--- src/rtl/rgb_set_lane_arbiter_if.sv ---
// Lane/collector bundle for rgb_set_lane_arbiter: two lane feeders (valid/ball/ready) plus the downstream event outputs.
// Latency: none (signal bundle only).
// Backpressure: inX_ready is driven by the arbiter; feeders hold inX_valid/inX_ball until a ready cycle.
// Ports: master = lane feeders + downstream sink (test environment), slave = arbiter.
interface rgb_set_lane_arbiter_if #(
    parameter int CNT_W = 8
);
    logic             in0_valid;
    logic [1:0]       in0_ball;
    logic             in0_ready;
    logic             in1_valid;
    logic [1:0]       in1_ball;
    logic             in1_ready;
    logic [1:0]       grant;
    logic             busy;
    logic             set_done;
    logic             abort;
    logic             set_lane;
    logic             reject;
    logic [CNT_W-1:0] set_count;

    modport master (
        output in0_valid, in0_ball, in1_valid, in1_ball,
        input  in0_ready, in1_ready, grant, busy, set_done, abort,
               set_lane, reject, set_count
    );

    modport slave (
        input  in0_valid, in0_ball, in1_valid, in1_ball,
        output in0_ready, in1_ready, grant, busy, set_done, abort,
               set_lane, reject, set_count
    );
endinterface

--- src/rtl/rgb_set_lane_arbiter.sv ---
// Round-robin lock of one G/B/R set collector between two ball lanes; lock held until set complete or idle timeout.
// Latency: grant 1 cycle after valid in IDLE; set_done/abort/reject registered, 1 cycle after the causing event.
// Backpressure: only the owner lane sees ready during COLLECT; ready comes from registered state, never from valid.
// Ports: clk, rst (sync, active-high); lane_bus (slave) carries both lane handshakes, grant/busy,
//        set_done/abort/reject pulses, set_lane and the saturating set_count.
module rgb_set_lane_arbiter #(
    parameter int CNT_W   = 8,
    parameter int TIMEOUT = 15
) (
    input  logic                  clk,
    input  logic                  rst,
    rgb_set_lane_arbiter_if.slave lane_bus
);

    typedef enum logic {
        ST_IDLE    = 1'b0,
        ST_COLLECT = 1'b1
    } state_t;

    // Idle counter fires one count before TIMEOUT so that abort lands
    // TIMEOUT+1 cycles after the last handshake once the pulse is registered.
    localparam logic [7:0] TO_LAST = 8'(TIMEOUT - 1);

    state_t           r_state;
    logic             r_owner;
    logic             r_last_lane;
    logic [2:0]       r_mask;
    logic [7:0]       r_idle_cnt;
    logic [1:0]       r_grant;
    logic             r_set_done;
    logic             r_abort;
    logic             r_reject;
    logic             r_set_lane;
    logic [CNT_W-1:0] r_set_count;

    logic             w_vld;
    logic [1:0]       w_ball;
    logic             w_hs;
    logic [2:0]       w_colour_bit;
    logic             w_invalid;
    logic             w_dup;
    logic [2:0]       w_mask_nxt;
    logic             w_complete;
    logic             w_timeout;
    logic             w_pick;

    always_comb begin
        w_vld        = r_owner ? lane_bus.in1_valid : lane_bus.in0_valid;
        w_ball       = r_owner ? lane_bus.in1_ball  : lane_bus.in0_ball;
        w_hs         = (r_state == ST_COLLECT) && w_vld;
        w_colour_bit = 3'b000;
        case (w_ball)
            2'b00:   w_colour_bit = 3'b001;
            2'b01:   w_colour_bit = 3'b010;
            2'b10:   w_colour_bit = 3'b100;
            default: w_colour_bit = 3'b000;
        endcase
        w_invalid  = (w_ball == 2'b11);
        w_dup      = |(w_colour_bit & r_mask);
        w_mask_nxt = r_mask | w_colour_bit;
        w_complete = w_hs && !w_invalid && !w_dup && (w_mask_nxt == 3'b111);
        w_timeout  = (r_state == ST_COLLECT) && !w_hs && (r_idle_cnt == TO_LAST);
        // Tie goes to the lane that did not own the previous lock.
        if (lane_bus.in0_valid && lane_bus.in1_valid) begin
            w_pick = ~r_last_lane;
        end else begin
            w_pick = lane_bus.in1_valid;
        end
    end

    always_ff @(posedge clk) begin
        if (rst) begin
            r_state     <= ST_IDLE;
            r_owner     <= 1'b0;
            r_last_lane <= 1'b1;
            r_mask      <= 3'b000;
            r_idle_cnt  <= 8'd0;
            r_grant     <= 2'b00;
            r_set_done  <= 1'b0;
            r_abort     <= 1'b0;
            r_reject    <= 1'b0;
            r_set_lane  <= 1'b0;
            r_set_count <= '0;
        end else begin
            r_set_done <= 1'b0;
            r_abort    <= 1'b0;
            r_reject   <= 1'b0;
            case (r_state)
                ST_IDLE: begin
                    if (lane_bus.in0_valid || lane_bus.in1_valid) begin
                        r_state    <= ST_COLLECT;
                        r_owner    <= w_pick;
                        r_grant    <= w_pick ? 2'b10 : 2'b01;
                        r_mask     <= 3'b000;
                        r_idle_cnt <= 8'd0;
                    end
                end
                ST_COLLECT: begin
                    if (w_hs) begin
                        r_idle_cnt <= 8'd0;
                        if (w_invalid || w_dup) begin
                            r_reject <= 1'b1;
                        end else if (w_complete) begin
                            r_set_done  <= 1'b1;
                            r_set_lane  <= r_owner;
                            r_last_lane <= r_owner;
                            if (r_set_count != '1) begin
                                r_set_count <= r_set_count + 1'b1;
                            end
                            r_mask  <= 3'b000;
                            r_state <= ST_IDLE;
                            r_grant <= 2'b00;
                        end else begin
                            r_mask <= w_mask_nxt;
                        end
                    end else if (w_timeout) begin
                        // Partial set is dropped; the lock passes on like a completion.
                        r_abort     <= 1'b1;
                        r_set_lane  <= r_owner;
                        r_last_lane <= r_owner;
                        r_mask      <= 3'b000;
                        r_idle_cnt  <= 8'd0;
                        r_state     <= ST_IDLE;
                        r_grant     <= 2'b00;
                    end else begin
                        r_idle_cnt <= r_idle_cnt + 8'd1;
                    end
                end
                default: begin
                    r_state <= ST_IDLE;
                    r_grant <= 2'b00;
                end
            endcase
        end
    end

    assign lane_bus.in0_ready = r_grant[0];
    assign lane_bus.in1_ready = r_grant[1];
    assign lane_bus.grant     = r_grant;
    assign lane_bus.busy      = (r_state == ST_COLLECT);
    assign lane_bus.set_done  = r_set_done;
    assign lane_bus.abort     = r_abort;
    assign lane_bus.reject    = r_reject;
    assign lane_bus.set_lane  = r_set_lane;
    assign lane_bus.set_count = r_set_count;

endmodule

--- src/flat_wrapper.sv ---
// flat-port wrapper written by rule: the top's interface ports become plain ports
module rgb_set_lane_arbiter_flat 
#(
    parameter int CNT_W   = 8,
    parameter int TIMEOUT = 15
)
  (clk, rst, lane_bus_in0_valid, lane_bus_in0_ball, lane_bus_in1_valid, lane_bus_in1_ball, lane_bus_in0_ready, lane_bus_in1_ready, lane_bus_grant, lane_bus_busy, lane_bus_set_done, lane_bus_abort, lane_bus_set_lane, lane_bus_reject, lane_bus_set_count);
  rgb_set_lane_arbiter_if #(.CNT_W(CNT_W)) lane_bus_i ();
  input  logic clk;
  input  logic rst;
  input wire logic [$bits(lane_bus_i.in0_valid)-1:0] lane_bus_in0_valid;
  input wire logic [$bits(lane_bus_i.in0_ball)-1:0] lane_bus_in0_ball;
  input wire logic [$bits(lane_bus_i.in1_valid)-1:0] lane_bus_in1_valid;
  input wire logic [$bits(lane_bus_i.in1_ball)-1:0] lane_bus_in1_ball;
  output wire logic [$bits(lane_bus_i.in0_ready)-1:0] lane_bus_in0_ready;
  output wire logic [$bits(lane_bus_i.in1_ready)-1:0] lane_bus_in1_ready;
  output wire logic [$bits(lane_bus_i.grant)-1:0] lane_bus_grant;
  output wire logic [$bits(lane_bus_i.busy)-1:0] lane_bus_busy;
  output wire logic [$bits(lane_bus_i.set_done)-1:0] lane_bus_set_done;
  output wire logic [$bits(lane_bus_i.abort)-1:0] lane_bus_abort;
  output wire logic [$bits(lane_bus_i.set_lane)-1:0] lane_bus_set_lane;
  output wire logic [$bits(lane_bus_i.reject)-1:0] lane_bus_reject;
  output wire logic [$bits(lane_bus_i.set_count)-1:0] lane_bus_set_count;
  assign lane_bus_i.in0_valid = lane_bus_in0_valid;
  assign lane_bus_i.in0_ball = lane_bus_in0_ball;
  assign lane_bus_i.in1_valid = lane_bus_in1_valid;
  assign lane_bus_i.in1_ball = lane_bus_in1_ball;
  assign lane_bus_in0_ready = lane_bus_i.in0_ready;
  assign lane_bus_in1_ready = lane_bus_i.in1_ready;
  assign lane_bus_grant = lane_bus_i.grant;
  assign lane_bus_busy = lane_bus_i.busy;
  assign lane_bus_set_done = lane_bus_i.set_done;
  assign lane_bus_abort = lane_bus_i.abort;
  assign lane_bus_set_lane = lane_bus_i.set_lane;
  assign lane_bus_reject = lane_bus_i.reject;
  assign lane_bus_set_count = lane_bus_i.set_count;
  rgb_set_lane_arbiter #(.CNT_W(CNT_W), .TIMEOUT(TIMEOUT)) u_core (.clk(clk), .rst(rst), .lane_bus(lane_bus_i));
endmodule
--- config.mk ---
export PLATFORM = asap7
export DESIGN_NAME = rgb_set_lane_arbiter_flat
export DESIGN_NICKNAME = d
export VERILOG_FILES = /design/src/rtl/rgb_set_lane_arbiter_if.sv /design/src/rtl/rgb_set_lane_arbiter.sv /design/src/flat_wrapper.sv
export SDC_FILE = /design/constraint.sdc
export NUM_CORES = 1
export LEC_CHECK = 0
export ABC_AREA = 1
export CAP_MARGIN = 20
export CORE_UTILIZATION = 54
export CORNER = TC
export DETAILED_ROUTE_END_ITERATION = 7
export DONT_BUFFER_PORTS = 1
export MAX_ROUTING_LAYER = M5
export PLACE_DENSITY_LB_ADDON = 0.05
export SKIP_CTS_REPAIR_TIMING = 1
export SYNTH_ARGS = -nofsm -noshare
export SYNTH_HDL_FRONTEND = slang
export SYNTH_SLANG_ARGS = --single-unit
--- constraint.sdc ---
# times in ps, capacitances in fF
create_clock -name clk -period 709 [get_ports clk]
set_input_delay 35.45 -clock clk [delete_from_list [all_inputs] [get_ports clk]]
set_output_delay 35.45 -clock clk [all_outputs]
set_load 0.5 [all_outputs]
; Word level (Yosys, flattened, before mapping)
; Cells that the tools add are included.
[totals]
ff_bits = 28
latchBits = 0
ram_bits = 0
mem_bits_ro = 0
input_bits = 8
out_inout_bits = 17
elab_cells = 88
memories = 0
[op_classes]
addsub = 2
n_mul = 0
div = 0
n_lt_le_gt_ge = 0
eq_ne = 12
shifts = 0
mux = 34
n_bitwise = 6
reduce_logical = 23
[ops]
columns = operator, n
row1 = $mux W8, 3
row2 = $add A8 B1 Y8 const B, 2
row3 = $pmux W8 S2, 1
row4 = $mux W3, 5
row5 = $mux W1, 14
row6 = $mux W2, 7
row7 = $ne A3 B3 Y1 const B, 3
row8 = $pmux W3 S3, 1
row9 = $reduce_or A3 Y1, 3
row10 = $eq A8 B4 Y1 const B, 1
row11 = $ne A8 B8 Y1 const B, 1
row12 = $reduce_and A4 Y1, 2
row13 = $logic_and A1 B1 Y1, 7
row14 = $pmux W3 S2, 1
row15 = $reduce_and A5 Y1, 1
row16 = $eq A2 B2 Y1 const B, 2
row17 = $ne A2 B2 Y1 const B, 2
row18 = $not A1 Y1, 4
row19 = $pmux W2 S2, 1
row20 = $reduce_or A4 Y1, 1
row21 = $and A3 B3 Y3, 1
row22 = $eq A3 B3 Y1 const B, 1
row23 = $logic_not A1 Y1, 3
row24 = $or A3 B3 Y3, 1
row25 = other kinds (8), 9

; Logic depth before layout (Yosys ltp)
; Gate-level depths: netlist of run 1.
[depth]
depth_word = 12
ltp_mapped = 12
mapped_depth_nobuf = 10

; Least setup slack after synthesis of run 1
; OpenSTA, ideal clock, no wires.
[synth_path]
kind = reg-to-reg
start = register u_core.r_owner
end = register u_core.r_last_lane
setup_time_ps = 20.3
arrival_time_ps = 272.1
required_time_ps = 688.7
setup_slack_ps = 416.5
path_stages_with_launch = 11
path_buffers = 2
period_less_slack_ps = 292.5
cell_sequence = DFFHQNx1 -> BUFx12f -> NAND2x1 -> OAI21x1 -> NAND2x1 -> AOI21x1 -> NAND2x2 -> NOR2x2 -> BUFx12f -> OR3x1 -> NAND2x2
[synth_between]
elab_chain_len = 10
word_cells_on_any_way = 29
cone_classes = eq/ne (6) / mux (7) / bitwise (2) / reduce/logical (14)
[synth_lines]
columns = element, line
row1 = start: declaration, rgb_set_lane_arbiter.sv:25  ; logic r_owner;
row2 = start signal: assignment, rgb_set_lane_arbiter.sv:92  ; r_owner <= w_pick;
row3 = $mux W2, rgb_set_lane_arbiter.sv:49  ; w_ball = r_owner ? lane_bus.in1_ball : lane_bus.in0_ball;
row4 = $eq A2 B2 Y1 (tied with other cells), rgb_set_lane_arbiter.sv:52  ; case (w_ball)
row5 = $pmux W3 S3, rgb_set_lane_arbiter.sv:52
row6 = $and A3 B3 Y3, rgb_set_lane_arbiter.sv:59  ; w_dup = |(w_colour_bit & r_mask);
row7 = $reduce_or A3 Y1, rgb_set_lane_arbiter.sv:59
row8 = $logic_not A1 Y1, rgb_set_lane_arbiter.sv:61  ; w_complete = w_hs && !w_invalid && !w_dup && (w_mask_nxt == 3'b111);
row9 = $logic_and A1 B1 Y1 (2 in a row), rgb_set_lane_arbiter.sv:61
row10 = $ne A2 B2 Y1 (no line), -
row11 = $reduce_and A4 Y1 (no line), -
row12 = end signal: assignment, rgb_set_lane_arbiter.sv:106  ; r_last_lane <= r_owner;
row13 = end signal: assignment, rgb_set_lane_arbiter.sv:120  ; r_last_lane <= r_owner;
row14 = end: declaration, rgb_set_lane_arbiter.sv:26  ; logic r_last_lane;
; Parallel ways exist; a longest one is shown, timed or not. The select of a mux whose other input is x is not followed.
; A chain may end at the register's enable or synchronous reset.

; Final worst setup path of run 1
[layout_path]
start = register u_core.r_owner
end = register u_core.r_set_count[3], in the netlist u_core.lane_bus.set_count[3]
[layout_between]
elab_chain_len = 9
word_cells_on_any_way = 20
cone_classes = eq/ne (4) / mux (3) / bitwise (3) / reduce/logical (10)
[layout_lines]
columns = element, line
row1 = $mux W2, rgb_set_lane_arbiter.sv:49
row2 = $eq A2 B2 Y1 (tied with other cells), rgb_set_lane_arbiter.sv:52
row3 = $pmux W3 S3, rgb_set_lane_arbiter.sv:52
row4 = $and A3 B3 Y3, rgb_set_lane_arbiter.sv:59
row5 = $reduce_or A3 Y1, rgb_set_lane_arbiter.sv:59
row6 = $logic_not A1 Y1, rgb_set_lane_arbiter.sv:61
row7 = $logic_and A1 B1 Y1 (2 in a row), rgb_set_lane_arbiter.sv:61
row8 = $reduce_and A5 Y1 (no line) (*), -
row9 = end signal: assignment, rgb_set_lane_arbiter.sv:108  ; r_set_count <= r_set_count + 1'b1;
row10 = end: declaration, rgb_set_lane_arbiter.sv:34  ; logic [CNT_W-1:0] r_set_count;
; Mark *: on every way between the ends. The rest lies on a longest branch, timed or not.

==> metrics.md, run 1 <==
| Metric | Value |
|---|---|
| Syn nets | approximately 220 |
| Hold Path Class | primary input to register |
| RSZ-0062 raised after global routing | false |
| Tmin final | around 370 ps |
| Diodes inserted | 0 |
| Synth cell types | 24 |
| M3 Use GR | 12.4% |
| Cell internal pwr | 0.0000568 W |
| R2R Setup Slk | between 300 and 400 ps |
| Placed Instance Area | roughly 27 um2 |
| Die Height | about 9.0 um |
| Max transition margin | 61.1% |
| Yosys top cell area share | a little under a third |
| M2 track demand over resource | around 16% |
| GPL Wtd Cong | around 0.55 |
| Worst Skew | slightly below 7 ps |
| Placeable Area | 46.7 um2 |
| Max Freq | between 2000 and 3000 MHz |
| Fill cell count | approximately 270 |
| VDD IR-drop max | about 0.00080 V |
| Post-Route WL | 392 um |
| Clock Power Share | a little under a quarter |
| Simple-gate area share of the yosys netlist | a little over a third |
| Setup TNS | 0 ps |
| Congestion Overflow GR | 0 |
| Seq pwr share | between 50% and 60% |
| Remaining DRCs | 0 |
| Pwr/cell area | roughly 3000 mW/mm2 |
| Final Hold Vio Count | 0 |
| IO Pins | 25 |
| CP Max Fanout | 13 |
| Max Cap Viol | 0 |
| Vias per Instance | 6.15 |
| H-tree depth | 1 |
| CP endpoint kind | register |
| Syn Inst Count | 214 |
| Placement Rows | 25 |
| CTS Root Cell | BUFx2 |
| Reg clk slew, reported paths | between 40 and 50 ps |
| DR vias | 1610 |
| Seq cells post-synth | 28 |
| XOR/XNOR share of the synthesized area | about 3.7% |
| Final hold slack | between 1 and 1.5 ps |
| M4 usage | ~1.9% |
| Kind of critical path | register to register |
| Post-Syn Area | between 20 and 30 um2 |
| CTS Buffer Depth | 2 |
| Gate power share | 16.8% |
| Cell accounting for the most synthesized area | DFFHQNx1 |
| Period Utilization, post-route | 51.9% |
| Status | complete, no violations |
| Mean Syn Cell Area | ~0.12 um2 |
| CTS tree | done |
| WL/cell | between 1 and 1.5 um |
| Final nets | ~220 |
| Post-route ant nets | 0 |
| Dpl hpwl | 316 um |
| Synth top area cells | DFFHQNx1 31%, AOI21x1 9.3%, NAND2x1 9.3% |
| Num CTS Buffers | 3 |
| Die ar. | 80.5 um2 |
| Total Routing Usage GR | 8.45% |
| First-pass GRT wire length | 670 um |
| DR iter-0 viols | 6 |
| Compound-Gate Fraction of Synth Area | roughly a fifth |
| WP data required | around 750 ps |
| Die W | 8.97 um |
| Clock sinks | 28 |
| Switch Pwr | about 0.000025 W |
| Sequential share of the synthesized area | between 30 and 40% |
| Worst setup SP type | register |
| Post-route cell area | ~27 um2 |
| Share of cells above drive strength 1 | 15.1% |
| Vias in the first global route | roughly 1500 |
| First-pass DRT Iterations | 3 |
| Syn-to-layout area delta | 3.55% |
| I/O Buffers | 0 |
| GR peak layer | M2 |
| Data arrival, critical path | 407 ps |
| Worst slew pin tran | 124 ps |
| Synth warnings | 1 |
| Largest net degree at the start of global routing | 17 |
| Largest family of logic cells by synthesized area | simple AND/OR/NAND/NOR gates |
| Fin. max-slew vios | 0 |
| Skew-Pair Late Insertion Delay | 54 ps |
| Static leakage | between 20 and 25 nW |
| Adder-Cell Fraction of Synth Area | 0% |
| Initial core utilization | a little under three fifths |
| Switching Fraction | roughly 31% |
| Final setup violation count | 0 |
cells by family after synthesis:
| logic type | count (synthesis) |
|---|---|
| simple gates | 91 |
| compound gates | 45 |
| buf+inv | 44 |
| flops | 28 |
| xor+xnor | 6 |
critical path, cell delays in order, from the launching register on:
cell      delay, ps
DFFHQNx1        113
NOR2x1           40
NOR2x2           31
NAND3x1          26
NAND3x2          31
NOR2x2           41
INVx2            37
OAI21x1          17
AOI21x1          14
per-layer routing:
layer / up-vias / wire length, um / share of wire [%]
M1: 671 / - / -
M2: 851 / 168 / 43
M3: 71 / 180 / 46
M4: 17 / 30 / 7.7
M5: 0 / 12 / 3.1
M6: 0 / 0 / 0
M7: - / 0 / 0
path summary, 6_finish.rpt:
check                                 from                      endpoint  cells after the start
setup / recovery            u_core.r_owner  u_core.lane_bus.set_count[3]                      8
hold / removal          lane_bus_in1_valid                u_core.r_owner                      3
setup reg to reg            u_core.r_owner  u_core.lane_bus.set_count[3]                      8
hold reg to reg   u_core.lane_bus.grant[1]      u_core.lane_bus.grant[1]                      3
power by group through the flow:
stage | logic, W | registers [W] | clock network, W
2_1_floorplan | 0.0000137 | 0.0000502 | 0
3_3_place_gp | 0.0000129 | 0.0000506 | 0
3_5_place_dp | 0.0000130 | 0.0000506 | 0
4_1_cts | 0.0000131 | 0.0000485 | 0.0000201
5_1_grt | 0.0000145 | 0.0000486 | 0.0000213
6_report | 0.0000137 | 0.0000485 | 0.0000196
synthesized netlist by cell type, drive strengths merged:
| library cell | number |
|---|---|
| DFFHQN | 28 |
| AND4 | 2 |
| OR2 | 1 |
| OA21 | 1 |
| AND3 | 11 |
| NOR2 | 20 |
| INV | 37 |
| NAND3 | 11 |
| OR3 | 4 |
| XOR2 | 6 |
| AND2 | 6 |
| BUF | 7 |
| AO21 | 7 |
| OAI21 | 16 |
| AOI21 | 21 |
| OR4 | 2 |
| NAND2 | 34 |
cells in the final DEF (no fill, tap or decap), drive strengths merged:
master   n
NAND3   11
OAI21   16
AOI21   21
AO21     7
OA21     1
NOR2    20
BUF      4
AND4     2
OR4      2
AND2     6
AND3    11
OR3      4
DFFHQN  28
XOR2     6
OR2      1
INV     38
NAND2   34
flip-flops by register name, indices dropped and copies added, names as in the netlist, 2 cells and up:
signal and count:
u_core.r_mask 3, u_core.lane_bus.grant 2, u_core.r_idle_cnt 8, u_core.lane_bus.set_count 8
final cells by class:
cell class              instances  area, um2  area share (%)
flip-flops and latches         28       8.16            30.0
multi-input cells             142       15.5            56.9
well taps                      50       1.46            5.36
repair buffers                  1     0.0729           0.268
clock buffers                   3      0.219           0.804
inverters                      37       1.74            6.38
clock inverters                 1     0.0729           0.268
through the flow:
step | utilization (%) | total power [W] | std cells | worst slack, ps
after floorplan | - | 0.0000639 | 214 | 417
after global placement | 57.5 | 0.0000635 | 257 | 354
after detailed placement | 57.5 | 0.0000637 | 257 | 347
after CTS | 58.1 | 0.0000816 | 261 | 343
after global routing | 58.3 | 0.0000844 | 262 | 326
final | 58.3 | 0.0000818 | 262 | 341
Note: power is estimated with default switching activity, not from simulation.
==> run 2: changes to the inputs <==
Clock period 709 ps to 330 ps, I/O delays scaled along.
==> run 2 against run 1 <==
Against the previous run:
- via count rose by 1.1%
- final area rose by 2.2%
- sequential share of layout area fell by 0.65 points
- global-route usage fell by 0.12 points
- utilization rose by 1.3 points
- power rose by 120%
- non-clock buffer count rose by 7
- worst hold slack improved by 1.6 ps
- setup slack got worse by 320 ps
- wire length rose by 0.77%
- critical path depth rose by 1
- combinational power rose by 130%
==> metrics.md, run 2 (synthesis results as in run 1) <==
| Metric | Value |
|---|---|
| Remaining DRCs | 0 (unchanged) |
| CTS Root Cell | BUFx2 |
| Max Cap Viol | 0 (unchanged) |
| Reg2reg end | u_core.lane_bus.set_count[6] |
| RSZ-0062 raised after global routing | false |
| Share of cells above drive strength 1 | 17.8% (+2.7 points) |
| Commonest non-fill, non-tap cell in the layout | INVx1 |
| WP data required | 367 ps (-381 ps) |
| CP Max Fanout | 7 (-6) |
| M2 track demand over resource | 14.2% (-1.4 points) |
| M3 Use GR | 13.1% (+0.69 points) |
| CTS Buffer Depth | 2 (unchanged) |
| Pwr/cell area | 6490 mW/mm2 (+120%) |
| CTS tree | done |
| Period Utilization, post-route | 94.1% (+42 points) |
| Num CTS Buffers | 3 (unchanged) |
| M4 usage | 2.15% (+0.26 points) |
| I/O Buffers | 0 (unchanged) |
| Largest net degree at the start of global routing | 17 (unchanged) |
| VDD IR-drop max | 0.00189 V (+140%) |
| WL/cell | 1.47 um (-1.9%) |
| Fin. max-slew vios | 0 (unchanged) |
| Clock sinks | 28 (unchanged) |
| Reg clk slew, reported paths | 47 ps (about the same) |
| CP endpoint kind | register |
| Die ar. | 80.5 um2 (unchanged) |
| Final nets | 228 (+3.2%) |
| Footprint of the multi-input gates | 15.5 um2 (unchanged) |
| GPL Wtd Cong | 0.543 (-0.75%) |
| Skew-Pair Late Insertion Delay | 52 ps (-2 ps) |
| R2R Setup Slk | 20 ps (-321 ps) |
| Most frequent cells in the layout | 33 x INVx1, 28 x NAND2x1, 28 x DFFHQNx1 |
| Final setup violation count | 0 (unchanged) |
| Worst slew pin tran | 106 ps (-18.5 ps) |
| Vias in the first global route | 1532 (+0.39%) |
| Static leakage | 22.6 nW (+4.3%) |
| Dpl hpwl | 326 um (+3.4%) |
| Worst Skew | 5.16 ps (-1.63 ps) |
| Diodes inserted | 0 (unchanged) |
| Congestion Overflow GR | 0 (unchanged) |
| Tmin final | 310 ps (-57.7 ps) |
| Die Height | 8.97 um (unchanged) |
| IO Pins | 25 (unchanged) |
| Final Util | 59.6% (+1.3 points) |
| Status | complete, no violations |
| Final Hold Vio Count | 0 (unchanged) |
| DR vias | 1628 (+1.1%) |
| Vias per Instance | 6.05 (-1.5%) |
| H-tree depth | 1 (unchanged) |
| Path depth of the worst reg2reg path | 9 (+1) |
| Critical R2R Launch | u_core.lane_bus.set_count[0] |
| Initial core utilization | 56.3% (unchanged) |
| Max transition margin | 66.9% (+5.8 points) |
| Syn-to-layout area delta | 5.83% |
| FF+latch area | 8.16 um2 (unchanged) |
| Post-route ant nets | 0 (unchanged) |
| Kind of critical path | register to register |
| Data arrival, critical path | 347 ps (-59 ps) |
| Crit path launch | u_core.lane_bus.set_count[0] |
| Hold Path Class | primary input to register |
| GR peak layer | M2 |
| First-pass GRT wire length | 649 um (-3.1%) |
| Total Routing Usage GR | 8.32% (-0.12 points) |
| Die W | 8.97 um (unchanged) |
| Fill cell count | 258 (-3.7%) |
| Final hold slack | 2.89 ps (+1.59 ps) |
| DR iter-0 viols | 20 (+14) |
| Setup TNS | 0 ps (unchanged) |
| Placeable Area | 46.7 um2 (unchanged) |
| Placement Rows | 25 (unchanged) |
| Max Freq | 3220 MHz (+19%) |
| Worst setup SP type | register |
| Critical path destination | u_core.lane_bus.set_count[6] |
| Post-Route WL | 395 um (+0.77%) |
| First-pass DRT Iterations | 2 (-1) |
[run 2: cell types whose count changed in the layout (fill, tap and decap cells not counted)]
| cell | delta |
|---|---|
| BUFx2 | +4 |
| BUFx3 | +3 |
| BUFx4f | +1 |
| INVx3 | -1 |
[run 2: worst min path at each step]
stage | from | end | depth (start not counted)
floorplan | rst | u_core.lane_bus.set_count[5] | 2
global placement | rst | u_core.lane_bus.set_count[5] | 1
detailed placement | rst | u_core.lane_bus.set_count[5] | 1
CTS | rst | u_core.lane_bus.set_count[3] | 1
global route | lane_bus_in0_ball[1] | u_core.r_mask[1] | 5
finish | lane_bus_in0_ball[1] | u_core.r_mask[1] | 5
[run 2: layer usage]
layer	part of all wire (%)	routed length [um]
M3	49	192
M2	42	165
M7	0	0
M5	2.8	11
M4	6.6	26
M6	0	0
[run 2: area by class of cell]
| type | count | area share, % |
|---|---|---|
| Multi-Input combinational cell | 142 | 55.7 |
| Sequential cell | 28 | 29.4 |
| Inverter | 37 | 6.24 |
| Tap cell | 50 | 5.25 |
| Timing Repair Buffer | 8 | 2.26 |
| Clock buffer | 4 | 1.21 |
[run 2: where the power goes]
part	internal, W	switching [W]
sequential	0.000102	0.00000148
combinational	0.0000103	0.0000216
clock	0.0000150	0.0000303
total	0.000127	0.0000534
[run 2: worst max-delay path, stage by stage, from the launching register on]
cell	delay [ps]
DFFHQNx1	76
NOR2x1	26
NAND2x1	21
NOR2x1	19
NAND2x1	21
NOR2x1	21
AND2x2	27
NAND2x1	46
NAND3x1	20
AOI21x1	15
[run 2: stage by stage]
step,power (W),setup slack [ps],instances,area (um2)
finish,0.000180,19.6,269,27.8
global route,0.000186,6.18,269,27.8
CTS,0.000179,22.0,264,27.4
detailed placement,0.000137,24.2,260,27.1
global placement,0.000137,28.3,260,27.1
floorplan,0.000137,37.5,214,26.3
